The PDK used here is ASAP7 with modified .lib files: the timing, capacitance and power values were changed, while the .lef, .gds and wire RC files are unchanged. All results below are for the modified .lib, and differ from what the original PDK gives.

[src/rtl/routermerge_sync_n_if.sv]
// Bus interface for routermerge_sync_n: NUM_IN data inputs, one control channel, one output.
// master = upstream/downstream environment side, slave = the merge block.
interface routermerge_sync_n_if #(
   parameter int unsigned NUM_IN = 5,
   parameter int unsigned W      = 11,
   parameter int unsigned SEL_W  = $clog2(NUM_IN)
);
   logic [NUM_IN*W-1:0] in_data;
   logic [NUM_IN-1:0]   in_valid;
   logic [NUM_IN-1:0]   in_ready;
   logic [SEL_W-1:0]    ctrl_data;
   logic                ctrl_valid;
   logic                ctrl_ready;
   logic [W-1:0]        out_data;
   logic [SEL_W-1:0]    out_src;
   logic                out_valid;
   logic                out_ready;
   logic                ctrl_err;

   modport master (
      output in_data, in_valid, ctrl_data, ctrl_valid, out_ready,
      input  in_ready, ctrl_ready, out_data, out_src, out_valid, ctrl_err
   );

   modport slave (
      input  in_data, in_valid, ctrl_data, ctrl_valid, out_ready,
      output in_ready, ctrl_ready, out_data, out_src, out_valid, ctrl_err
   );
endinterface

[src/rtl/routermerge_sync_n.sv]
// Router output-port merge: control tokens pick which of NUM_IN inputs feeds a
// DEPTH-entry output FIFO. PKT_MODE=1 locks the chosen input until a tail flit.
// Illegal control indices are dropped and flagged on sticky ctrl_err.
// Optional: define ROUTERMERGE_ERRCNT_EN to add err_cnt[7:0], a saturating
// count of dropped illegal control tokens.
module routermerge_sync_n #(
   parameter int unsigned NUM_IN   = 5,
   parameter int unsigned W        = 11,
   parameter int unsigned DEPTH    = 2,
   parameter int unsigned PKT_MODE = 0,
   parameter int unsigned SEL_W    = $clog2(NUM_IN)
) (
   input  logic                 clk,
   input  logic                 rst,
   routermerge_sync_n_if.slave  bus
`ifdef ROUTERMERGE_ERRCNT_EN
   ,
   output logic [7:0]           err_cnt
`endif
);
   localparam int unsigned PTR_W = $clog2(DEPTH);
   localparam int unsigned CNT_W = PTR_W + 1;
   localparam int unsigned ENT_W = SEL_W + W;

   typedef enum logic {IDLE = 1'b0, LOCK = 1'b1} state_t;

   state_t            state, state_nxt;
   logic [SEL_W-1:0]  sel, sel_nxt;
   logic [SEL_W-1:0]  idx;
   logic [W-1:0]      cand_data;
   logic              cand_valid;
   logic              illegal;
   logic              full;
   logic              not_empty;
   logic              push;
   logic              pop;
   logic              err_set;
   logic [NUM_IN-1:0] in_ready_c;
   logic              ctrl_ready_c;
   logic [ENT_W-1:0]  mem [DEPTH];
   logic [ENT_W-1:0]  head;
   logic [PTR_W-1:0]  wr_ptr, rd_ptr;
   logic [CNT_W-1:0]  count;

   assign full      = (count == CNT_W'(DEPTH));
   assign not_empty = (count != '0);
   assign pop       = not_empty && bus.out_ready;
   assign illegal   = (32'(bus.ctrl_data) >= NUM_IN);
   assign idx       = (state == LOCK) ? sel : bus.ctrl_data;

   // Select the candidate input's data/valid (locked input while in LOCK)
   always_comb begin
      cand_data  = '0;
      cand_valid = 1'b0;
      for (int i = 0; i < NUM_IN; i++) begin
         if (idx == SEL_W'(i)) begin
            cand_data  = bus.in_data[i*W +: W];
            cand_valid = bus.in_valid[i];
         end
      end
   end

   // FSM next-state and handshake decode; readiness never looks at out_ready
   always_comb begin
      state_nxt    = state;
      sel_nxt      = sel;
      in_ready_c   = '0;
      ctrl_ready_c = 1'b0;
      push         = 1'b0;
      err_set      = 1'b0;
      case (state)
         IDLE: begin
            if (bus.ctrl_valid) begin
               if (illegal) begin
                  ctrl_ready_c = 1'b1;
                  err_set      = 1'b1;
               end else begin
                  push         = cand_valid && !full;
                  ctrl_ready_c = push;
                  for (int i = 0; i < NUM_IN; i++) begin
                     in_ready_c[i] = push && (idx == SEL_W'(i));
                  end
                  if ((PKT_MODE != 0) && push && !cand_data[W-1]) begin
                     state_nxt = LOCK;
                     sel_nxt   = idx;
                  end
               end
            end
         end
         LOCK: begin
            for (int i = 0; i < NUM_IN; i++) begin
               in_ready_c[i] = !full && (sel == SEL_W'(i));
            end
            push = cand_valid && !full;
            if (push && cand_data[W-1]) begin
               state_nxt = IDLE;
            end
         end
         default: state_nxt = IDLE;
      endcase
   end

   // Ready outputs are forced low while reset is held
   assign bus.in_ready   = rst ? '0 : in_ready_c;
   assign bus.ctrl_ready = rst ? 1'b0 : ctrl_ready_c;

   // FSM state and latched packet source
   always_ff @(posedge clk or posedge rst) begin
      if (rst) begin
         state <= IDLE;
         sel   <= '0;
      end else begin
         state <= state_nxt;
         sel   <= sel_nxt;
      end
   end

   // FIFO pointers and occupancy
   always_ff @(posedge clk or posedge rst) begin
      if (rst) begin
         wr_ptr <= '0;
         rd_ptr <= '0;
         count  <= '0;
      end else begin
         if (push) wr_ptr <= wr_ptr + PTR_W'(1);
         if (pop)  rd_ptr <= rd_ptr + PTR_W'(1);
         count <= count + CNT_W'(push) - CNT_W'(pop);
      end
   end

   // FIFO storage: source index above data
   always_ff @(posedge clk) begin
      if (push) mem[wr_ptr] <= {idx, cand_data};
   end

   assign head          = mem[rd_ptr];
   assign bus.out_valid = not_empty;
   assign bus.out_data  = not_empty ? head[W-1:0] : '0;
   assign bus.out_src   = not_empty ? head[ENT_W-1 -: SEL_W] : '0;

   // Sticky illegal-token flag
   always_ff @(posedge clk or posedge rst) begin
      if (rst)          bus.ctrl_err <= 1'b0;
      else if (err_set) bus.ctrl_err <= 1'b1;
   end

`ifdef ROUTERMERGE_ERRCNT_EN
   // Saturating count of dropped illegal tokens
   always_ff @(posedge clk or posedge rst) begin
      if (rst)                            err_cnt <= 8'd0;
      else if (err_set && err_cnt != 8'hFF) err_cnt <= err_cnt + 8'd1;
   end
`endif
endmodule
[src/flat_wrapper.sv]
// flat-port wrapper written by rule: the top's interface ports become plain ports
module routermerge_sync_n_flat 
#(
   parameter int unsigned NUM_IN   = 5,
   parameter int unsigned W        = 11,
   parameter int unsigned DEPTH    = 2,
   parameter int unsigned PKT_MODE = 0,
   parameter int unsigned SEL_W    = $clog2(NUM_IN)
)
  (clk, rst, bus_in_data, bus_in_valid, bus_ctrl_data, bus_ctrl_valid, bus_out_ready, bus_in_ready, bus_ctrl_ready, bus_out_data, bus_out_src, bus_out_valid, bus_ctrl_err);
  routermerge_sync_n_if #(.NUM_IN(NUM_IN), .W(W), .SEL_W(SEL_W)) bus_i ();
  input  logic clk;
  input  logic rst;
  input wire logic [$bits(bus_i.in_data)-1:0] bus_in_data;
  input wire logic [$bits(bus_i.in_valid)-1:0] bus_in_valid;
  input wire logic [$bits(bus_i.ctrl_data)-1:0] bus_ctrl_data;
  input wire logic [$bits(bus_i.ctrl_valid)-1:0] bus_ctrl_valid;
  input wire logic [$bits(bus_i.out_ready)-1:0] bus_out_ready;
  output wire logic [$bits(bus_i.in_ready)-1:0] bus_in_ready;
  output wire logic [$bits(bus_i.ctrl_ready)-1:0] bus_ctrl_ready;
  output wire logic [$bits(bus_i.out_data)-1:0] bus_out_data;
  output wire logic [$bits(bus_i.out_src)-1:0] bus_out_src;
  output wire logic [$bits(bus_i.out_valid)-1:0] bus_out_valid;
  output wire logic [$bits(bus_i.ctrl_err)-1:0] bus_ctrl_err;
  assign bus_i.in_data = bus_in_data;
  assign bus_i.in_valid = bus_in_valid;
  assign bus_i.ctrl_data = bus_ctrl_data;
  assign bus_i.ctrl_valid = bus_ctrl_valid;
  assign bus_i.out_ready = bus_out_ready;
  assign bus_in_ready = bus_i.in_ready;
  assign bus_ctrl_ready = bus_i.ctrl_ready;
  assign bus_out_data = bus_i.out_data;
  assign bus_out_src = bus_i.out_src;
  assign bus_out_valid = bus_i.out_valid;
  assign bus_ctrl_err = bus_i.ctrl_err;
  routermerge_sync_n #(.NUM_IN(NUM_IN), .W(W), .DEPTH(DEPTH), .PKT_MODE(PKT_MODE), .SEL_W(SEL_W)) u_core (.clk(clk), .rst(rst), .bus(bus_i));
endmodule
[config.mk]
export PLATFORM = asap7
export DESIGN_NAME = routermerge_sync_n_flat
export DESIGN_NICKNAME = d
export VERILOG_FILES = /design/src/rtl/routermerge_sync_n_if.sv /design/src/rtl/routermerge_sync_n.sv /design/src/flat_wrapper.sv
export SDC_FILE = /design/constraint.sdc
export NUM_CORES = 1
export LEC_CHECK = 0
export ABC_CLOCK_PERIOD_IN_PS = 510
export BC_NLDM_LIB_FILES = /design/modified/asap7sc7p5t_AO_RVT_FF_nldm_211120.lib /design/modified/asap7sc7p5t_INVBUF_RVT_FF_nldm_220122.lib /design/modified/asap7sc7p5t_OA_RVT_FF_nldm_211120.lib /design/modified/asap7sc7p5t_SIMPLE_RVT_FF_nldm_211120.lib /design/modified/asap7sc7p5t_SEQ_RVT_FF_nldm_220123.lib
export BUFFER_PORTS_ARGS = -buffer_cell BUFx3_ASAP7_75t_R
export CAP_MARGIN = 20
export CORE_ASPECT_RATIO = 0.75
export CORE_UTILIZATION = 55
export CORNER = BC
export DETAILED_ROUTE_END_ITERATION = 7
export HOLD_SLACK_MARGIN = 6.0
export PLACE_DENSITY = 0.87
export RECOVER_POWER = 100
export SLEW_MARGIN = 20
export SYNTH_ARGS = -nofsm -noshare
export SYNTH_HDL_FRONTEND = slang
export SYNTH_SLANG_ARGS = --single-unit
[constraint.sdc]
# times in ps, capacitances in fF
create_clock -name clk -period 510 [get_ports clk]
set_clock_uncertainty 15 [all_clocks]
set_input_delay 51 -clock clk [delete_from_list [all_inputs] [get_ports clk]]
set_output_delay 51 -clock clk [all_outputs]
set_load 1 [all_outputs]
[asap7_excerpts/config.mk]
# Some lines of asap7/config.mk
# A value set with ?= is a default, which the design's own settings replace.
export DONT_USE_CELLS          = *x1p*_ASAP7* *xp*_ASAP7*
export DONT_USE_CELLS          += SDF* ICG*
export IO_PLACER_H             ?= M4
export IO_PLACER_V             ?= M5
export MIN_ROUTING_LAYER       ?= M2
export MIN_CLK_ROUTING_LAYER   ?= M4
export MAX_ROUTING_LAYER       ?= M7
[asap7_excerpts/tech.lef]
# Some lines of asap7/lef/asap7_tech_1x_201209.lef
LAYER M2
  TYPE ROUTING ;
  DIRECTION HORIZONTAL ;
  WIDTH 0.018 ;
  PITCH 0.045 0.036 ;
END M2
LAYER M3
  TYPE ROUTING ;
  DIRECTION VERTICAL ;
  PITCH 0.036 ;
  WIDTH 0.018 ;
END M3
LAYER M4
  TYPE ROUTING ;
  DIRECTION HORIZONTAL ;
  PITCH 0.048 ;
  WIDTH 0.024 ;
END M4
LAYER M5
  TYPE ROUTING ;
  DIRECTION VERTICAL ;
  PITCH 0.048 ;
  WIDTH 0.024 ;
END M5
LAYER M6
  TYPE ROUTING ;
  DIRECTION HORIZONTAL ;
  PITCH 0.064 ;
  WIDTH 0.032 ;
END M6
LAYER M7
  TYPE ROUTING ;
  DIRECTION VERTICAL ;
  PITCH 0.064 ;
  WIDTH 0.032 ;
  TYPE ROUTING ;
  DIRECTION VERTICAL ;
END M7
# Some lines of asap7/lef/asap7sc7p5t_28_R_1x_220121a.lef
SITE asap7sc7p5t
  CLASS CORE ;
  SIZE 0.054 BY 0.270 ;
END asap7sc7p5t
[asap7_excerpts/setRC.tcl]
# Some lines of asap7/setRC.tcl
# Resistance in kohm and capacitance in fF, per um of wire. Final timing uses extracted values instead.
set_layer_rc -layer M2 -resistance 4.62311E-02 -capacitance 1.84542E-01
set_layer_rc -layer M3 -resistance 3.63251E-02 -capacitance 1.53955E-01
set_layer_rc -layer M4 -resistance 2.03083E-02 -capacitance 1.89434E-01
set_layer_rc -layer M5 -resistance 1.93005E-02 -capacitance 1.71593E-01
set_layer_rc -layer M6 -resistance 1.18619E-02 -capacitance 1.76146E-01
set_layer_rc -layer M7 -resistance 1.25311E-02 -capacitance 1.47030E-01
set_wire_rc -signal -resistance 3.23151E-02 -capacitance 1.73323E-01
set_wire_rc -clock -resistance 5.13971E-02 -capacitance 1.44549E-01
[asap7_excerpts/modified/cells.lib]
/* modified .lib: these are not the original PDK's values */
/* Excerpt of the modified library that the flow read. It holds, for a selection of cell families,
   the type with the most total area after synthesis of run 1. It also covers part of the worst
   setup path after synthesis of run 1. Delay tables are given for some arcs of that path, cut to
   the rows and columns near its slews and loads. Of an arc's conditions, only those that set its
   delay on the path are kept. Further tables are examples, with their first few index points only.
   All files have the units and conditions of the first. Everything else is left out. */
/* /design/modified/asap7sc7p5t_AO_RVT_FF_nldm_211120.lib (modified) */
library (asap7sc7p5t_AO_RVT_FF_nldm_211120) {
  delay_model : table_lookup;
  capacitive_load_unit (1,ff);
  leakage_power_unit : "1pW";
  time_unit : "1ps";
  voltage_unit : "1V";
  nom_voltage : 0.77;
  lu_table_template (delay_template_7x7_x1) {
    variable_1 : input_net_transition;
    variable_2 : total_output_net_capacitance;
  }
  cell (AO21x1_ASAP7_75t_R) {
    area : 0.08748;
    leakage_power () {
      value : 73.8136;
    }
    pin (Y) {
      direction : output;
      function : "(A1 * A2) + (B)";
      max_capacitance : 46.08;
    }
    pin (A1) {
      direction : input;
      capacitance : 0.75641;
    }
    pin (A2) {
      direction : input;
      capacitance : 0.773691;
    }
    pin (B) {
      direction : input;
      capacitance : 0.774045;
    }
  }
  cell (AOI21x1_ASAP7_75t_R) {
    area : 0.11664;
    pin (Y) {
      direction : output;
      function : "(!A1 * !B) + (!A2 * !B)";
      max_capacitance : 23.04;
      timing () {
        related_pin : "A2";
        timing_sense : negative_unate;
        timing_type : combinational;
        cell_rise (delay_template_7x7_x1) {
          index_1 ("20, 40");
          index_2 ("2.88, 5.76, 11.52");
          values ( \
            "20.2831, 29.213, 46.9156", \
            "24.7814, 34.7554, 52.7487" \
          );
        }
      }
    }
    pin (A1) {
      direction : input;
      capacitance : 1.51254;
    }
    pin (A2) {
      direction : input;
      capacitance : 1.32952;
    }
    pin (B) {
      direction : input;
      capacitance : 1.51478;
    }
  }
  cell (AOI22x1_ASAP7_75t_R) {
    area : 0.1458;
    pin (Y) {
      direction : output;
      function : "(!A1 * !B1) + (!A1 * !B2) + (!A2 * !B1) + (!A2 * !B2)";
      max_capacitance : 46.08;
      timing () {
        related_pin : "B1";
        timing_sense : negative_unate;
        timing_type : combinational;
        when : "(!A1 * !A2 * B2)";
        cell_fall (delay_template_7x7_x1) {
          index_1 ("5, 10, 20");
          index_2 ("2.88, 5.76");
          values ( \
            "14.111, 21.1186", \
            "15.311, 22.3459", \
            "17.5955, 24.7846" \
          );
        }
      }
    }
    pin (A1) {
      direction : input;
      capacitance : 1.46267;
    }
    pin (A2) {
      direction : input;
      capacitance : 1.62865;
    }
    pin (B1) {
      direction : input;
      capacitance : 1.34589;
    }
    pin (B2) {
      direction : input;
      capacitance : 1.52324;
    }
  }
}
/* /design/modified/asap7sc7p5t_INVBUF_RVT_FF_nldm_220122.lib (modified) */
library (asap7sc7p5t_INVBUF_RVT_FF_nldm_211120) {
  lu_table_template (delay_template_7x7_x1) {
    variable_1 : input_net_transition;
    variable_2 : total_output_net_capacitance;
  }
  cell (BUFx2_ASAP7_75t_R) {
    area : 0.0729;
    leakage_power () {
      value : 100.895;
    }
    pin (Y) {
      direction : output;
      function : "A";
      max_capacitance : 92.16;
    }
    pin (A) {
      direction : input;
      capacitance : 0.600124;
    }
  }
  cell (BUFx6f_ASAP7_75t_R) {
    area : 0.1458;
    pin (Y) {
      direction : output;
      function : "A";
      max_capacitance : 184.32;
      timing () {
        related_pin : "A";
        timing_sense : positive_unate;
        timing_type : combinational;
        cell_rise (delay_template_7x7_x1) {
          index_1 ("20, 40");
          index_2 ("5.76, 11.52");
          values ( \
            "21.0801, 24.7066", \
            "25.4463, 29.1637" \
          );
        }
      }
    }
    pin (A) {
      direction : input;
      capacitance : 1.38649;
    }
  }
  cell (INVx1_ASAP7_75t_R) {
    area : 0.04374;
    leakage_power () {
      value : 23.4837;
    }
    pin (Y) {
      direction : output;
      function : "!A";
      max_capacitance : 46.08;
      timing () {
        related_pin : "A";
        timing_sense : negative_unate;
        timing_type : combinational;
        cell_rise (delay_template_7x7_x1) {
          index_1 ("5, 10");
          index_2 ("0.72, 1.44");
          values ( \
            "5.97175, 8.24243", \
            "7.67116, 10.176" \
          );
        }
      }
    }
    pin (A) {
      direction : input;
      capacitance : 0.998225;
    }
  }
}
/* /design/modified/asap7sc7p5t_OA_RVT_FF_nldm_211120.lib (modified) */
library (asap7sc7p5t_OA_RVT_FF_nldm_211120) {
  lu_table_template (delay_template_7x7_x1) {
    variable_1 : input_net_transition;
    variable_2 : total_output_net_capacitance;
  }
  power_lut_template (power_template_7x7_x1) {
    variable_1 : input_transition_time;
    variable_2 : total_output_net_capacitance;
  }
  cell (OA21x2_ASAP7_75t_R) {
    area : 0.10206;
    leakage_power () {
      value : 124.313;
    }
    pin (Y) {
      direction : output;
      function : "(A1 * B) + (A2 * B)";
      max_capacitance : 92.16;
      timing () {
        related_pin : "A1";
        timing_sense : positive_unate;
        timing_type : combinational;
        cell_rise (delay_template_7x7_x1) {
          index_1 ("5, 10, 20");
          index_2 ("1.44, 2.88");
          values ( \
            "22.5655, 26.2166", \
            "24.6741, 28.326", \
            "28.7167, 32.331" \
          );
        }
      }
      internal_power () {
        related_pin : "B";
        when : "(!A1 * A2)";
        rise_power (power_template_7x7_x1) {
          index_1 ("5, 10");
          index_2 ("1.44, 2.88, 5.76");
          values ( \
            "0.245421, 0.256779, 0.269435", \
            "0.238752, 0.249356, 0.262685" \
          );
        }
      }
    }
    pin (A1) {
      direction : input;
      capacitance : 0.890434;
    }
    pin (A2) {
      direction : input;
      capacitance : 0.933826;
    }
    pin (B) {
      direction : input;
      capacitance : 0.916302;
    }
  }
}
/* /design/modified/asap7sc7p5t_SIMPLE_RVT_FF_nldm_211120.lib (modified) */
library (asap7sc7p5t_SIMPLE_RVT_FF_nldm_250407) {
  lu_table_template (delay_template_7x7) {
    variable_1 : input_net_transition;
    variable_2 : total_output_net_capacitance;
  }
  power_lut_template (power_template_7x7) {
    variable_1 : input_transition_time;
    variable_2 : total_output_net_capacitance;
  }
  cell (AND2x2_ASAP7_75t_R) {
    area : 0.08748;
    cell_leakage_power : 100.528;
    leakage_power () {
      value : 100.528;
    }
    pin (Y) {
      direction : output;
      function : "(A * B)";
      max_capacitance : 92.16;
    }
    pin (A) {
      direction : input;
      capacitance : 0.616424;
    }
    pin (B) {
      direction : input;
      capacitance : 0.628942;
    }
  }
  cell (AND2x4_ASAP7_75t_R) {
    area : 0.1458;
    pin (Y) {
      direction : output;
      function : "(A * B)";
      max_capacitance : 184.32;
      timing () {
        related_pin : "A";
        timing_sense : positive_unate;
        timing_type : combinational;
        cell_rise (delay_template_7x7) {
          index_1 ("5, 10, 20, 40");
          index_2 ("2.88, 5.76");
          values ( \
            "26.3359, 30.9831", \
            "28.1489, 32.797", \
            "31.3138, 35.9893", \
            "35.8294, 40.5958" \
          );
        }
      }
    }
    pin (A) {
      direction : input;
      capacitance : 1.22984;
    }
    pin (B) {
      direction : input;
      capacitance : 1.18516;
    }
  }
  cell (AND4x2_ASAP7_75t_R) {
    area : 0.11664;
    pin (Y) {
      direction : output;
      function : "(A * B * C * D)";
      max_capacitance : 92.16;
      timing () {
        related_pin : "C";
        timing_sense : positive_unate;
        timing_type : combinational;
        cell_rise (delay_template_7x7) {
          index_1 ("10, 20, 40");
          index_2 ("1.44, 2.88, 5.76");
          values ( \
            "49.7797, 55.8651, 65.7685", \
            "52.4749, 58.555, 68.4517", \
            "57.2543, 63.4608, 73.4583" \
          );
        }
      }
    }
    pin (A) {
      direction : input;
      capacitance : 0.715964;
    }
    pin (B) {
      direction : input;
      capacitance : 0.66887;
    }
    pin (C) {
      direction : input;
      capacitance : 0.66639;
    }
    pin (D) {
      direction : input;
      capacitance : 0.685717;
    }
  }
  cell (NAND2x1_ASAP7_75t_R) {
    area : 0.08748;
    cell_leakage_power : 67.181;
    leakage_power () {
      value : 67.181;
    }
    pin (Y) {
      direction : output;
      function : "(!A) + (!B)";
      max_capacitance : 46.08;
      timing () {
        related_pin : "A";
        timing_sense : negative_unate;
        timing_type : combinational;
        cell_rise (delay_template_7x7) {
          index_1 ("5, 10, 20");
          index_2 ("0.72, 1.44");
          values ( \
            "8.29779, 10.4402", \
            "10.0516, 12.2068", \
            "13.1549, 15.7193" \
          );
        }
      }
      internal_power () {
        related_pin : "B";
        rise_power (power_template_7x7) {
          index_1 ("5, 10, 20");
          index_2 ("0.72, 1.44, 2.88");
          values ( \
            "0.300431, 0.328468, 0.354121", \
            "0.274011, 0.298336, 0.326629", \
            "0.26467, 0.279222, 0.298745" \
          );
        }
      }
    }
    pin (A) {
      direction : input;
      capacitance : 1.12214;
    }
    pin (B) {
      direction : input;
      capacitance : 1.12377;
    }
  }
  cell (NOR2x1_ASAP7_75t_R) {
    area : 0.08748;
    cell_leakage_power : 43.1205;
    leakage_power () {
      value : 43.1205;
    }
    pin (Y) {
      direction : output;
      function : "(!A * !B)";
      max_capacitance : 46.08;
      timing () {
        related_pin : "A";
        timing_sense : negative_unate;
        timing_type : combinational;
        cell_rise (delay_template_7x7) {
          index_1 ("5, 10, 20");
          index_2 ("0.72, 1.44, 2.88");
          values ( \
            "9.54156, 12.1981, 17.3939", \
            "11.2554, 13.9967, 19.2186", \
            "13.4634, 16.7318, 22.5341" \
          );
        }
      }
    }
    pin (A) {
      direction : input;
      capacitance : 1.24196;
    }
    pin (B) {
      direction : input;
      capacitance : 1.25878;
    }
  }
  cell (OR3x1_ASAP7_75t_R) {
    area : 0.08748;
    cell_leakage_power : 90.2803;
    leakage_power () {
      value : 90.2803;
    }
    pin (Y) {
      direction : output;
      function : "(A) + (B) + (C)";
      max_capacitance : 46.08;
      timing () {
        related_pin : "A";
        timing_sense : positive_unate;
        timing_type : combinational;
        cell_rise (delay_template_7x7) {
          index_1 ("5, 10");
          index_2 ("0.72, 1.44");
          values ( \
            "16.1766, 19.5471", \
            "18.4554, 21.8301" \
          );
        }
      }
    }
    pin (A) {
      direction : input;
      capacitance : 0.673306;
    }
    pin (B) {
      direction : input;
      capacitance : 0.631583;
    }
    pin (C) {
      direction : input;
      capacitance : 0.665656;
    }
  }
  cell (TIEHIx1_ASAP7_75t_R) {
    area : 0.04374;
    cell_leakage_power : 0.579447;
    leakage_power () {
      value : 0.579447;
    }
    pin (H) {
      direction : output;
      function : "1";
    }
  }
  cell (XNOR2x2_ASAP7_75t_R) {
    area : 0.16038;
    cell_leakage_power : 174.432;
    leakage_power () {
      value : 174.432;
    }
    pin (Y) {
      direction : output;
      function : "(A * B) + (!A * !B)";
      max_capacitance : 92.16;
      timing () {
        related_pin : "A";
        timing_sense : non_unate;
        timing_type : combinational;
        cell_rise (delay_template_7x7) {
          index_1 ("5, 10, 20");
          index_2 ("1.44, 2.88, 5.76");
          values ( \
            "20.9427, 23.2327, 27.3442", \
            "22.1096, 24.4051, 28.5125", \
            "24.152, 26.4446, 30.5626" \
          );
        }
      }
    }
    pin (A) {
      direction : input;
      capacitance : 1.21211;
    }
    pin (B) {
      direction : input;
      capacitance : 1.13606;
    }
  }
}
/* /design/modified/asap7sc7p5t_SEQ_RVT_FF_nldm_220123.lib (modified) */
library (asap7sc7p5t_SEQ_RVT_FF_nldm_220123) {
  lu_table_template (delay_template_7x7) {
    variable_1 : input_net_transition;
    variable_2 : total_output_net_capacitance;
  }
  power_lut_template (passive_power_template_7x1) {
    variable_1 : input_transition_time;
  }
  cell (DFFASRHQNx1_ASAP7_75t_R) {
    area : 0.37908;
    pin (QN) {
      direction : output;
      function : "IQN";
      max_capacitance : 46.08;
      timing () {
        related_pin : "CLK";
        timing_sense : non_unate;
        timing_type : rising_edge;
        cell_rise (delay_template_7x7) {
          index_1 ("5, 10, 20");
          index_2 ("0.72, 1.44, 2.88");
          values ( \
            "70.5628, 77.3088, 88.4433", \
            "73.4567, 80.2219, 91.3618", \
            "78.6286, 85.3946, 96.5335" \
          );
        }
      }
    }
    pin (CLK) {
      direction : input;
      capacitance : 0.553467;
    }
    pin (D) {
      direction : input;
      capacitance : 0.685772;
    }
    pin (RESETN) {
      direction : input;
      capacitance : 0.8832;
    }
    pin (SETN) {
      direction : input;
      capacitance : 1.28091;
    }
    ff (IQN,IQNN) {
      clear : "!SETN";
      clocked_on : "CLK";
      next_state : "!D";
      preset : "!RESETN";
    }
  }
  cell (DFFHQNx1_ASAP7_75t_R) {
    area : 0.2916;
    leakage_power () {
      value : 182.345;
    }
    pin (QN) {
      direction : output;
      function : "IQN";
      max_capacitance : 46.08;
    }
    pin (CLK) {
      direction : input;
      capacitance : 0.574211;
      internal_power () {
        when : "(!D * !QN)";
        fall_power (passive_power_template_7x1) {
          index_1 ("5, 10");
          values ( \
            "0.715339, 0.709565" \
          );
        }
      }
    }
    pin (D) {
      direction : input;
      capacitance : 0.683485;
    }
    ff (IQN,IQNN) {
      clocked_on : "CLK";
      next_state : "!D";
    }
  }
}
Results with the modified .lib:
Word-level counts from Yosys, hierarchy flattened --
Memory sizes are Yosys's and may differ from the RTL's. Cells that the tools add are included.
Storage, ports and cells: output and inout bits 22, memory bits (writable) 28, input port bits 67, logic and storage cells 59, memories 1, register bits after elaboration 6
Memories:
- u_core.mem | words 2, bits a word 14, rd ports 1, clocked after Yosys merged registers in 0, wr ports 1, line routermerge_sync_n.sv:40 | logic [ENT_W-1:0] mem [DEPTH];
Operators by class: add/sub/neg operators 4, equality and inequality tests 5, muxes and demuxes 31, reductions and logical operators 11, bitwise operators 1, order comparisons 1
Operators with widths (number):
- $mux W11 | 6
- $mux W1 | 18
- $mux W5 | 3
- $pmux W5 S2 | 1
- $logic_and A1 B1 Y1 | 8
- $eq A3 B2 Y1 const B | 2
- $mux W3 | 2
- $eq A3 B1 Y1 const B | 1
- $eq A3 B3 Y1 const B | 1
- $ge A3 B3 Y1 const B | 1
- $logic_not A3 Y1 | 1
- $add A1 B1 Y1 const B | 2
- $add A2 B1 Y2 | 1
- $eq A2 B2 Y1 const B | 1
- $pmux W1 S2 | 1
- $reduce_bool A2 Y1 | 1
- $sub A2 B1 Y2 | 1
- $logic_not A1 Y1 | 1
- $not A1 Y1 | 1

Depth between registers and ports, before layout --
Gate-level depths: netlist of run 1.
depth in word-level cells 13, depth in mapped cells 10, depth with buffers taken out 6

Worst setup path after synthesis of run 1 --
OpenSTA, ideal clock, no wires.
path type reg-to-output, start point register u_core.state, end point output port bus_in_ready[1], arrival 310.8 ps, required time 444.0 ps, stages on the path, launching flop included 8, path buffers 1, setup slack 133.2 ps, cell sequence DFFASRHQNx1 BUFx6f AND2x4 AND2x4 AOI22x1 AOI21x1 AND3x2 AND4x2
Between the ends: cells in the longest elaborated chain, start to end 13, elaborated cells between the ends (all ways) 18, those cells by class eq/ne (4); mux (10); bitwise (1); reduce/logical (3)
RTL lines:
- start, declared | line routermerge_sync_n.sv:27 | state_t state, state_nxt;
- start signal, assigned | line routermerge_sync_n.sv:113 | state <= state_nxt;
- $mux W3 | line routermerge_sync_n.sv:49 | assign idx = (state == LOCK) ? sel : bus.ctrl_data;
- $logic_not A3 Y1 | line routermerge_sync_n.sv:56 | if (idx == SEL_W'(i)) begin
- $mux W1 (5 in series) | line routermerge_sync_n.sv:56
- $logic_and A1 B1 Y1 | line routermerge_sync_n.sv:78 | push = cand_valid && !full;
- $logic_and A1 B1 Y1 | line routermerge_sync_n.sv:81 | in_ready_c[i] = push && (idx == SEL_W'(i));
- $mux W5 | line routermerge_sync_n.sv:74 | if (illegal) begin
- $mux W5 | line routermerge_sync_n.sv:73 | if (bus.ctrl_valid) begin
- $pmux W5 S2 * | line routermerge_sync_n.sv:71 | case (state)
- $mux W5 * | line routermerge_sync_n.sv:104 | assign bus.in_ready = rst ? '0 : in_ready_c;
- end, declared | line flat_wrapper.sv:19 | output wire logic [$bits(bus_i.in_ready)-1:0] bus_in_ready;
Mark *: on every way between the ends. The rest lies on a longest branch, timed or not.

Worst setup path after layout of run 1 --
Same ends and word-level chain as after synthesis.

The excerpt's cells in the synthesized netlist of run 1 --
Instances and area:
- DFFHQNx1 | number 28, area 8.165 sq um
- NAND2x1 | number 46, area 4.024 sq um
- OA21x2 | number 29, area 2.960 sq um
- DFFASRHQNx1 | number 6, area 2.274 sq um
- AO21x1 | number 23, area 2.012 sq um
- AND2x2 | number 17, area 1.487 sq um
- INVx1 | number 22, area 0.962 sq um
- BUFx2 | number 12, area 0.875 sq um
- XNOR2x2 | number 3, area 0.481 sq um
- AOI21x1 | number 3, area 0.350 sq um
- AND2x4 | number 2, area 0.292 sq um
- BUFx6f | number 2, area 0.292 sq um
- NOR2x1 | number 2, area 0.175 sq um
- OR3x1 | number 2, area 0.175 sq um
- AOI22x1 | number 1, area 0.146 sq um
- AND4x2 | number 1, area 0.117 sq um
- TIEHIx1 | number 1, area 0.044 sq um
- types not in the excerpt (14) | number 63, area 7.334 sq um
- total | number 263, area 32.163 sq um

Cell delays on the worst setup path before layout of run 1 --
OpenSTA, ideal clock, no wires.
Start of the path: path type reg-to-output, clock arrival at the launching flip-flop 0.0 ps
Arc by arc:
- DFFASRHQNx1 | arc CLK->QN, transitions rise->rise, slew at the input 0.0 ps, fanout 1, output load 1.39 fF, arc delay 73.9 ps, arrival at the output 73.9 ps
- BUFx6f | arc A->Y, transitions rise->rise, slew at the input 34.5 ps, fanout 7, output load 6.71 fF, arc delay 24.9 ps, arrival at the output 98.8 ps
- AND2x4 | arc A->Y, transitions rise->rise, slew at the input 13.5 ps, fanout 7, output load 4.95 fF, arc delay 32.6 ps, arrival at the output 131.4 ps
- AND2x4 | arc B->Y, transitions rise->rise, slew at the input 21.2 ps, fanout 1, output load 1.34 fF, arc delay 31.5 ps, arrival at the output 162.9 ps
- AOI22x1 | arc B1->Y, transitions rise->fall, slew at the input 11.9 ps, fanout 4, output load 4.09 fF, arc delay 18.7 ps, arrival at the output 181.6 ps
- AOI21x1 | arc A2->Y, transitions fall->rise, slew at the input 33.6 ps, fanout 5, output load 4.43 fF, arc delay 28.5 ps, arrival at the output 210.2 ps
- AND3x2 | arc C->Y, transitions rise->rise, slew at the input 42.5 ps, fanout 3, output load 2.07 fF, arc delay 49.0 ps, arrival at the output 259.2 ps
- AND4x2 | arc C->Y, transitions rise->rise, slew at the input 24.3 ps, fanout 1, output load 1.00 fF, arc delay 51.6 ps, arrival at the output 310.8 ps
At the end point: arrival 310.8 ps, required time 444.0 ps, setup slack 133.2 ps

Results with the modified .lib:
==> results of run 1 <==
==> path summary, 6_finish.rpt <==
| kind | endpoint | cells past startpoint |
|---|---|---|
| worst max-delay path | bus_in_ready[1] | 8 |
| worst min-delay path | u_core.count[1] | 4 |
| worst max register to register | u_core.mem[0][7] | 6 |
| worst min register to register | u_core.mem[0][13] | 2 |
| max in group asynchronous | u_core.rd_ptr | 5 |
| min in group asynchronous | u_core.state | 5 |
==> metal layers <==
layer,track usage,wire length [um],share of wire,up-vias
M1,-,-,-,1097
M2,0.2201,260,0.36,1417
M3,0.1483,290,0.40,246
M4,0.06700,141,0.20,30
M5,0.03209,25,0.035,0
M6,0,0,0,0
M7,0,0,0,-
==> area by class of cell <==
class / instances / area (sq um)
tap: 48 / 1.400
timing repair buffer: 98 / 8.136
clock inverter: 2 / 0.1312
fill: 310 / 16.05
clock buffer: 6 / 0.4811
multi-input combinational: 185 / 19.06
inverter: 24 / 1.079
tie: 6 / 0.2624
sequential: 34 / 10.44
==> cells in the final DEF (no fill, tap or decap), types with 2 or more instances in the layout <==
master       Yosys  final
OA21x2          29     29
INVx1           22     22
OAI21x1          3      3
XNOR2x2          3      3
INVx2            2      3
NAND2x1         46     46
BUFx2           12     35
TIEHIx1          1      6
AO21x1          23     23
AO222x2          3      3
AOI21x1          3      3
OA211x2         14     14
OR3x1            2      2
DFFASRHQNx1      6      6
DFFHQNx1        28     28
NOR2x1           2      2
AND3x1           6      6
AO22x1          11     11
AND2x4           2      3
AND2x2          17     16
AO32x1          13     13
BUFx3            5     68
==> stage by stage <==
step / setup slack, ps / util / cell area, sq um
floorplan: 133.2 / - / 32.38
global placement: 81.78 / 0.7053 / 40.23
detailed placement: 76.59 / 0.7053 / 40.23
CTS: 9.435 / 0.7237 / 41.28
global route: 6.711 / 0.7186 / 40.98
finish: 16.94 / 0.7186 / 40.98
==> worst reg2reg max path: cells and delay by family, from the launching register on <==
family | cells | stage delay (ps)
DFF | 1 | 121
AOI/OAI and AO/OA | 2 | 48
buffers and inverters | 1 | 61
and+or+nand+nor | 3 | 142
==> power by group through the flow <==
stage	Clock, mW	Combinational [mW]	Sequential (mW)
final	0.0637	0.377	0.229
after global routing	0.0670	0.392	0.232
after CTS	0.0644	0.397	0.229
after detailed placement	0	0.395	0.233
after global placement	0	0.392	0.232
after floorplan	0	0.296	0.230
==> cells by family (layout without fill, tap and decap cells) <==
family / count (synthesis) / after routing / synth area share
buffers and inverters: 43 / 130 / 0.08341
AND/OR/NAND/NOR: 79 / 79 / 0.2221
AO/OA/AOI/OAI: 102 / 102 / 0.3486
other: 1 / 6 / 0.001360
XOR/XNOR: 4 / 4 / 0.01995
flip-flops: 34 / 34 / 0.3246
==> synthesized netlist by cell type, types with 5 or more instances <==
library cell | number | area, sq um
AO32x1 | 13 | 1.516
BUFx3 | 5 | 0.4374
AO21x1 | 23 | 2.012
AND2x2 | 17 | 1.487
BUFx2 | 12 | 0.8748
AND3x1 | 6 | 0.5249
AO22x1 | 11 | 1.443
DFFHQNx1 | 28 | 8.165
OA211x2 | 14 | 1.633
INVx1 | 22 | 0.9623
NAND2x1 | 46 | 4.024
OA21x2 | 29 | 2.960
DFFASRHQNx1 | 6 | 2.274
==> sequential cells by signal, summed over array words and instances (netlist names) <==
signal,count
u_core.rd_ptr,1
u_core.count,2
u_core.mem,28
u_core.bus.ctrl_err,1
u_core.wr_ptr,1
u_core.state,1
==> what timing repair did <==
action	4_1_cts	5_1_grt
endpoints found under the setup margin	0	1
hold buffers	6	0
gates resized for setup	0	1
endpoints found under the hold margin	8	0
==> impl_metrics.py, run 1 <==
metrics = {
    "layout": {
        "area_delta_synth_final_pct": 27.43,
        "drive_gt1_frac": 0.5099,
        "instances_no_fill": 403,
        "n_antenna_cell": 0,
        "layout.nets": 421,
    },
    "cts": {
        "htreeDepth": 2,
        "clock_latency_ps": 50,
        "cts_buffers": 5,
        "cts_root_buffer": "BUFx2",
        "cts_sinks": 34,
        "cts_tree": "built",
        "clkTransAtPathRegs_ps": 34,
        "cts_setup_buffers": 0,
        "clk_path_buf_depth": 2,
    },
    "sta": {
        "finalSetupViolCount": 0,
        "hold_slack_ps": 10.92,
        "rsz0062_at_grt": "no",
        "fin_crit_sh": 0.9668,
        "slew_violations": 0,
        "period_needed_ps": 493.1,
        "relSlewSlack": 0.5904,
        "setup_tns_ps": 0,
        "hold_viol": 0,
        "max_freq_ghz": 2.028,
        "worst_slew_pin_slew_ps": 131.1,
    },
    "drt": {
        "drtPass1Iterations": 4,
        "wire_per_inst_um": 1.779,
        "vias": 2790,
        "viasPerCell": 6.923,
        "drtIter0Drc": 62,
        "route.detailed.drc": 0,
        "drt_wl_total_um": 717,
        "ant_nets": 0,
    },
    "setup_path": {
        "cpMostUsedCell": "BUFx3",
        "crit_chain": "BUFx3 > INVx1 > AO21x2 > AOI22x1 > AOI21x1 > AND3x2 > AND4x2 > BUFx3",
        "crit_path_start_kind": "flip-flop",
        "r2r_slack_ps": 107,
        "cp.arrival_ps": 427,
        "worst_path_largest_cell_delay_ps": 96,
        "end_kind": "output pin",
        "path_max_fanout": 10,
        "critical_path.startpoint": "u_core.state",
        "crit_slowest_cell": "DFFASRHQNx1",
        "worstSetupPathType": "flip-flop to output pin",
        "r2r_start": "u_core.count[0]",
        "worst_ep_required_time_ps": 444,
        "crit_family": "simple AND/OR/NAND/NOR gates",
        "crit_buf_inv": 3,
    },
    "placed_design": {
        "dp_cells": 389,
        "hpwl_um": 561.2,
        "gp_congestion": 0.5451,
        "buffer_ports.inserted": 88,
    },
    "die": {
        "start_util": 0.5639,
        "die-height_um": 8.623,
        "row_count": 24,
        "core_region_area_sq_um": 57.04,
        "die-area_sq_um": 93.39,
        "die_x_um": 10.83,
        "io_pins": 89,
    },
    "min_path": {
        "hold_class": "input port to flip-flop",
        "min-delay-start": "bus_out_ready",
    },
    "global_route": {
        "grt_pass1_vias": 2463,
        "grt_overflow": 0,
        "grt_pass1_wl_mm": 1.162,
        "grt_use_total": 0.09437,
        "grt_max_degree": 30,
    },
    "run_status": {
        "status": "finished, final reports clean",
    },
    "pwr": {
        "power_mw": 0.6690,
        "pwr-share-clk": 0.095,
        "leakage_nw": 26.93,
        "p_int_mw": 0.4403,
        "swShare": 0.3418,
        "power_density_nw_per_um2": 16320,
        "power_frac_comb": 0.563,
        "vdd_ir_drop_max_mv": 4.159,
        "seqPwrFrac": 0.342,
        "p_sw_mw": 0.2287,
    },
    "logic_synthesis": {
        "syn_area_per_cell_sq_um": 0.1223,
        "ys_types": 31,
        "synthArstFlopShare": 0.1765,
        "synth.yosys.seq_area_share": 0.3246,
        "yosys_warnings": 1,
        "synth_ff_type": "DFFHQNx1",
        "synth_cells": 263,
        "ys_seq_elements": 34,
        "syn_area_sq_um": 32.16,
    },
    "flow_run": {
        "maxCapViolations": 0,
    },
}
No activity file was read; power rests on OpenSTA's default activity.
==> inputs of run 2 (changes only) <==
--- a/config.mk
+++ b/config.mk
@@ -14,6 +14,7 @@
 export CORNER = BC
 export DETAILED_ROUTE_END_ITERATION = 7
 export HOLD_SLACK_MARGIN = 6.0
+export MAX_ROUTING_LAYER = M5
 export PLACE_DENSITY = 0.87
 export RECOVER_POWER = 100
 export SLEW_MARGIN = 20
Results with the modified .lib:
==> impl_metrics.py, run 2 (synthesis gave the netlist of run 1 again) <==
metrics = {
    "run_status": {
        "status": "finished, final reports clean",
    },
    "die": {
        "start_util": 0.5639,
        "die-height_um": 8.623,
        "die_x_um": 10.83,
        "row_count": 24,
        "core_region_area_sq_um": 57.04,
        "io_pins": 89,
        "die-area_sq_um": 93.39,
    },
    "drt": {
        "drtPass1Iterations": 3,
        "drtIter0Drc": 76,
        "viasPerCell": 6.700,
        "vias": 2700,
        "wire_per_inst_um": 1.787,
        "drt_wl_total_um": 720,
        "route.detailed.drc": 0,
        "ant_nets": 0,
    },
    "layout": {
        "drive_gt1_frac": 0.5099,
        "final_cell_mix": "69 x BUFx3, 46 x NAND2x1, 35 x BUFx2",
        "largest_reg_flops": 28,
        "reg_top3": "u_core.mem: 28 flops, u_core.count: 2 flops",
        "n_antenna_cell": 0,
        "largest-register": "u_core.mem",
        "mostFrequentLayoutCell": "BUFx3",
        "fin_util": 0.7234,
        "area_delta_synth_final_pct": 28.29,
        "instances_no_fill": 403,
        "layout.nets": 421,
    },
    "cts": {
        "cts_root_buffer": "BUFx2",
        "htreeDepth": 2,
        "cts_setup_buffers": 0,
        "clkTransAtPathRegs_ps": 35,
        "cts_sinks": 34,
        "clk_path_buf_depth": 2,
        "cts_tree": "built",
        "cts_buffers": 5,
        "clock_latency_ps": 50,
    },
    "placed_design": {
        "gp_congestion": 0.5906,
        "dp_cells": 389,
        "buffer_ports.inserted": 88,
        "hpwl_um": 568,
    },
    "setup_path": {
        "crit_chain": "BUFx3 > INVx1 > AO21x2 > AOI22x1 > AOI21x1 > AND3x2 > AND4x2 > BUFx3",
        "crit_path_start_kind": "flip-flop",
        "reg2reg_to": "u_core.mem[0][4]",
        "cp.arrival_ps": 424,
        "r2r_slack_ps": 103,
        "worst_path_largest_cell_delay_ps": 96,
        "worstSetupPathType": "flip-flop to output pin",
        "r2r_start": "u_core.count[0]",
        "cpMostUsedCell": "BUFx3",
        "crit_slowest_cell": "DFFASRHQNx1",
        "path_max_fanout": 10,
        "crit_buf_inv": 3,
        "worst_ep_required_time_ps": 444,
        "end_kind": "output pin",
        "r2r_cells": 6,
        "crit_family": "simple AND/OR/NAND/NOR gates",
    },
    "global_route": {
        "grt_pass1_vias": 2510,
        "grt_max_degree": 30,
        "grt_pass1_wl_mm": 1.152,
        "grt_overflow": 0,
        "grt_use_total": 0.1223,
    },
    "sta": {
        "hold_slack_ps": 8.767,
        "max_freq_ghz": 2.042,
        "relSlewSlack": 0.5889,
        "worst_slew_pin_slew_ps": 131.6,
        "slew_violations": 0,
        "setup_tns_ps": 0,
        "rsz0062_at_grt": "no",
        "period_needed_ps": 489.8,
        "fin_crit_sh": 0.9605,
        "finalSetupViolCount": 0,
        "hold_viol": 0,
    },
    "pwr": {
        "vdd_ir_drop_max_mv": 4.060,
        "power_density_nw_per_um2": 16730,
        "leakage_nw": 27.34,
    },
    "min_path": {
        "min-delay-start": "bus_out_ready",
        "holdPathEnd": "u_core.count[1]",
        "hold_class": "input port to flip-flop",
        "min_path_cells": 4,
    },
    "flow_run": {
        "maxCapViolations": 0,
    },
}
[run 2: changes by cell type in the layout (fill, tap and decap cells not counted), sizes merged]
cell  change
BUF       +2
INV       -2
[run 2: worst max-delay path by stage]
stage                       startpoint               to  slack [ps]  cells after the start
after CTS                 u_core.state  bus_in_ready[1]          10                      7
after floorplan           u_core.state  bus_in_ready[1]         133                      7
after detailed placement  u_core.state  bus_in_ready[1]          76                      7
after global routing      u_core.state  bus_in_ready[1]           7                      8
after global placement    u_core.state  bus_in_ready[1]          82                      7
final                     u_core.state  bus_in_ready[1]          20                      8
[run 2: layout make-up]
| cell class | count | area [sq um] |
|---|---|---|
| Clock buffer | 8 | 0.8748 |
| Inverter | 24 | 1.079 |
| Tie cell | 6 | 0.2624 |
| Multi-Input combinational cell | 185 | 19.06 |
| Fill cell | 349 | 15.78 |
| Tap cell | 48 | 1.400 |
| Timing Repair Buffer | 98 | 8.150 |
| Sequential cell | 34 | 10.44 |
[run 2: repair_timing]
action | in CTS | in global routing
resized for setup | 0 | 1
endpoints found under the hold margin | 8 | 0
endpoints found under the setup margin | 0 | 1
hold buffers | 6 | 0
[run 2: per-stage QoR]
stage | cell area (sq um) | power, mW | setup WS, ps
final | 41.26 | 0.6902 | 20.17
after global routing | 41.26 | 0.7113 | 6.617
after CTS | 41.54 | 0.7112 | 10.45
after detailed placement | 40.23 | 0.6279 | 75.98
after global placement | 40.23 | 0.6244 | 81.71
after floorplan | 32.38 | 0.5257 | 133.2
[run 2: metal layers]
metal | vias up | global-route usage | wire length (um)
M1 | 1097 | - | -
M4 | 29 | 0.05689 | 112
M5 | 0 | 0.03253 | 27
M7 | - | - | 0
M2 | 1371 | 0.2250 | 296
M3 | 203 | 0.1516 | 282
M6 | 0 | - | 0
[run 2: power breakdown]
part | switching, mW | total [mW] | internal (mW) | leakage (nW)
combinational | 0.145 | 0.376 | 0.231 | 20.8
clock | 0.0382 | 0.0846 | 0.0464 | 0.782
sequential | 0.0446 | 0.229 | 0.184 | 5.76
[run 2: worst min-delay path, stage by stage]
cell	delay (ps)
BUFx2	12
BUFx3	15
INVx1	8
AO32x1	19
==> inputs of run 3 (changes only) <==
--- a/config.mk
+++ b/config.mk
@@ -5,19 +5,20 @@
 export SDC_FILE = /design/constraint.sdc
 export NUM_CORES = 1
 export LEC_CHECK = 0
-export ABC_CLOCK_PERIOD_IN_PS = 510
+export ABC_CLOCK_PERIOD_IN_PS = 530
 export BC_NLDM_LIB_FILES = /design/modified/asap7sc7p5t_AO_RVT_FF_nldm_211120.lib /design/modified/asap7sc7p5t_INVBUF_RVT_FF_nldm_220122.lib /design/modified/asap7sc7p5t_OA_RVT_FF_nldm_211120.lib /design/modified/asap7sc7p5t_SIMPLE_RVT_FF_nldm_211120.lib /design/modified/asap7sc7p5t_SEQ_RVT_FF_nldm_220123.lib
 export BUFFER_PORTS_ARGS = -buffer_cell BUFx3_ASAP7_75t_R
 export CAP_MARGIN = 20
 export CORE_ASPECT_RATIO = 0.75
-export CORE_UTILIZATION = 55
+export CORE_UTILIZATION = 51
 export CORNER = BC
 export DETAILED_ROUTE_END_ITERATION = 7
 export HOLD_SLACK_MARGIN = 6.0
 export MAX_ROUTING_LAYER = M5
-export PLACE_DENSITY = 0.87
+export PLACE_DENSITY = 0.81
 export RECOVER_POWER = 100
 export SLEW_MARGIN = 20
 export SYNTH_ARGS = -nofsm -noshare
 export SYNTH_HDL_FRONTEND = slang
 export SYNTH_SLANG_ARGS = --single-unit
+export TNS_END_PERCENT = 50
==> constraint.sdc (replaced) <==
# times in ps, capacitances in fF
create_clock -name clk -period 530 [get_ports clk]
set_clock_uncertainty 15 [all_clocks]
set_input_delay 53 -clock clk [delete_from_list [all_inputs] [get_ports clk]]
set_output_delay 53 -clock clk [all_outputs]
set_load 1 [all_outputs]
Results with the modified .lib:
==> impl_metrics.py, run 3 (synthesis gave the netlist of run 1 again) <==
metrics = {
    "drt": {
        "vias": 2743,
        "ant_nets": 0,
        "drtIter0Drc": 80,
        "drtPass1Iterations": 3,
        "wl_m3_um": 278,
        "wire_per_inst_um": 1.788,
        "routedLengthm2_um": 316,
        "route.detailed.drc": 0,
        "route.m4.wl_um": 107,
        "drt_wl_total_um": 726,
        "viasPerCell": 6.756,
    },
    "setup_path": {
        "end_kind": "output pin",
        "cp.arrival_ps": 443,
        "crit_path_start_kind": "flip-flop",
        "crit_chain": "BUFx2 > AND2x4 > AND2x2 > AOI22x1 > AOI21x1 > AND3x2 > AND4x2 > BUFx2",
        "worst_path_largest_cell_delay_ps": 96,
        "worstSetupPathType": "flip-flop to output pin",
        "r2r_slack_ps": 101,
        "cpMostUsedCell": "BUFx2",
        "crit_slowest_cell": "DFFASRHQNx1",
        "worst_ep_required_time_ps": 462,
        "path_max_fanout": 16,
    },
    "placed_design": {
        "hpwl_um": 572.7,
        "buffer_ports.inserted": 88,
        "gp_congestion": 0.5903,
        "pre_cts_ws_ps": 77.16,
    },
    "pwr": {
        "power_density_nw_per_um2": 16090,
        "power_mw": 0.6635,
        "vdd_ir_drop_max_mv": 4.171,
        "leakage_nw": 27.16,
    },
    "layout": {
        "reg_top3": "u_core.mem: 28 flops, u_core.count: 2 flops",
        "largest-register": "u_core.mem",
        "final_cell_mix": "67 x BUFx3, 46 x NAND2x1, 38 x BUFx2",
        "area_delta_synth_final_pct": 28.24,
        "n_antenna_cell": 0,
        "layout.nets": 422,
        "fin_util": 0.6696,
        "largest_reg_flops": 28,
        "mostFrequentLayoutCell": "BUFx3",
        "drive_gt1_frac": 0.5112,
    },
    "global_route": {
        "grt_pass1_vias": 2549,
        "grt_overflow": 0,
        "grt_use_total": 0.1193,
        "grt_max_degree": 29,
        "grt_pass1_wl_mm": 1.168,
    },
    "cts": {
        "clkTransAtPathRegs_ps": 33,
        "clk_path_buf_depth": 2,
        "cts_buffers": 5,
        "htreeDepth": 2,
        "cts_tree": "built",
        "clock_latency_ps": 49,
        "cts_sinks": 34,
        "cts_root_buffer": "BUFx2",
    },
    "die": {
        "row_count": 25,
        "start_util": 0.5221,
        "die-area_sq_um": 99.15,
        "die-height_um": 8.877,
        "core_region_area_sq_um": 61.60,
        "die_x_um": 11.17,
        "io_pins": 89,
    },
    "sta": {
        "period_needed_ps": 511.2,
        "worst_slew_pin_slew_ps": 138.3,
        "slew_violations": 0,
        "finalSetupViolCount": 0,
        "relSlewSlack": 0.5679,
        "fin_crit_sh": 0.9646,
        "setup_ws_ps": 18.77,
        "max_freq_ghz": 1.956,
        "setup_tns_ps": 0,
        "rsz0062_at_grt": "no",
        "hold_viol": 0,
    },
    "run_status": {
        "status": "finished, final reports clean",
    },
    "min_path": {
        "hold_class": "input port to flip-flop",
    },
    "flow_run": {
        "maxCapViolations": 0,
    },
}
run 3: changes by cell type in the layout (fill, tap and decap cells not counted), sizes merged:
cell and delta:
BUF +1
run 3: layout make-up:
class | count | area, sq um
Clock buffer | 8 | 0.8748
Fill cell | 346 | 20.35
Inverter | 24 | 1.079
Multi-Input combinational cell | 185 | 18.94
Sequential cell | 34 | 10.44
Tap cell | 50 | 1.458
Tie cell | 6 | 0.2624
Timing Repair Buffer | 99 | 8.194
run 3: final timing paths:
kind	start	end	cells after the start
worst max-delay path	u_core.state	bus_in_ready[1]	8
worst min-delay path	bus_out_ready	u_core.count[1]	4
worst max register to register	u_core.state	u_core.mem[1][0]	7
worst min register to register	u_core.state	u_core.state	1
max in group asynchronous	rst	u_core.state	5
min in group asynchronous	rst	u_core.wr_ptr	5
run 3: critical path, delay by kind of cell (launching register included):
kind / cells / cell delay [ps]
buf+inv: 2 / 54
simple gates: 4 / 189
compound gates: 2 / 52
flops: 1 / 96
run 3: what timing repair did:
item                       in CTS  in global routing
hold buffers                    6                  0
hold endpoints to repair        8                  0
setup endpoints to repair       0                  1
resized for setup               0                  0
setup buffers                   0                  2
run 3: metal layers:
layer  part of all wire  GRT usage  up-vias
M6                    0          -        0
M4                 0.15    0.05442       28
M3                 0.38     0.1490      223
M2                 0.44     0.2258     1393
M1                    -          -     1099
M5                0.032    0.02338        0
M7                    0          -        -
run 3: metrics by stage:
step | area (sq um) | hold WS, ps | cells
global placement | 40.20 | 35.55 | 390
floorplan | 32.38 | 16.50 | 268
CTS | 41.51 | 9.734 | 404
global route | 41.25 | 7.256 | 406
finish | 41.25 | 11.11 | 406
detailed placement | 40.20 | 35.64 | 390
run 3: report_power, final:
group          total [mW]  switching [mW]  internal [mW]
clock              0.0806          0.0360         0.0447
combinational       0.362           0.139          0.223
sequential          0.221          0.0437          0.177
total               0.664           0.219          0.445
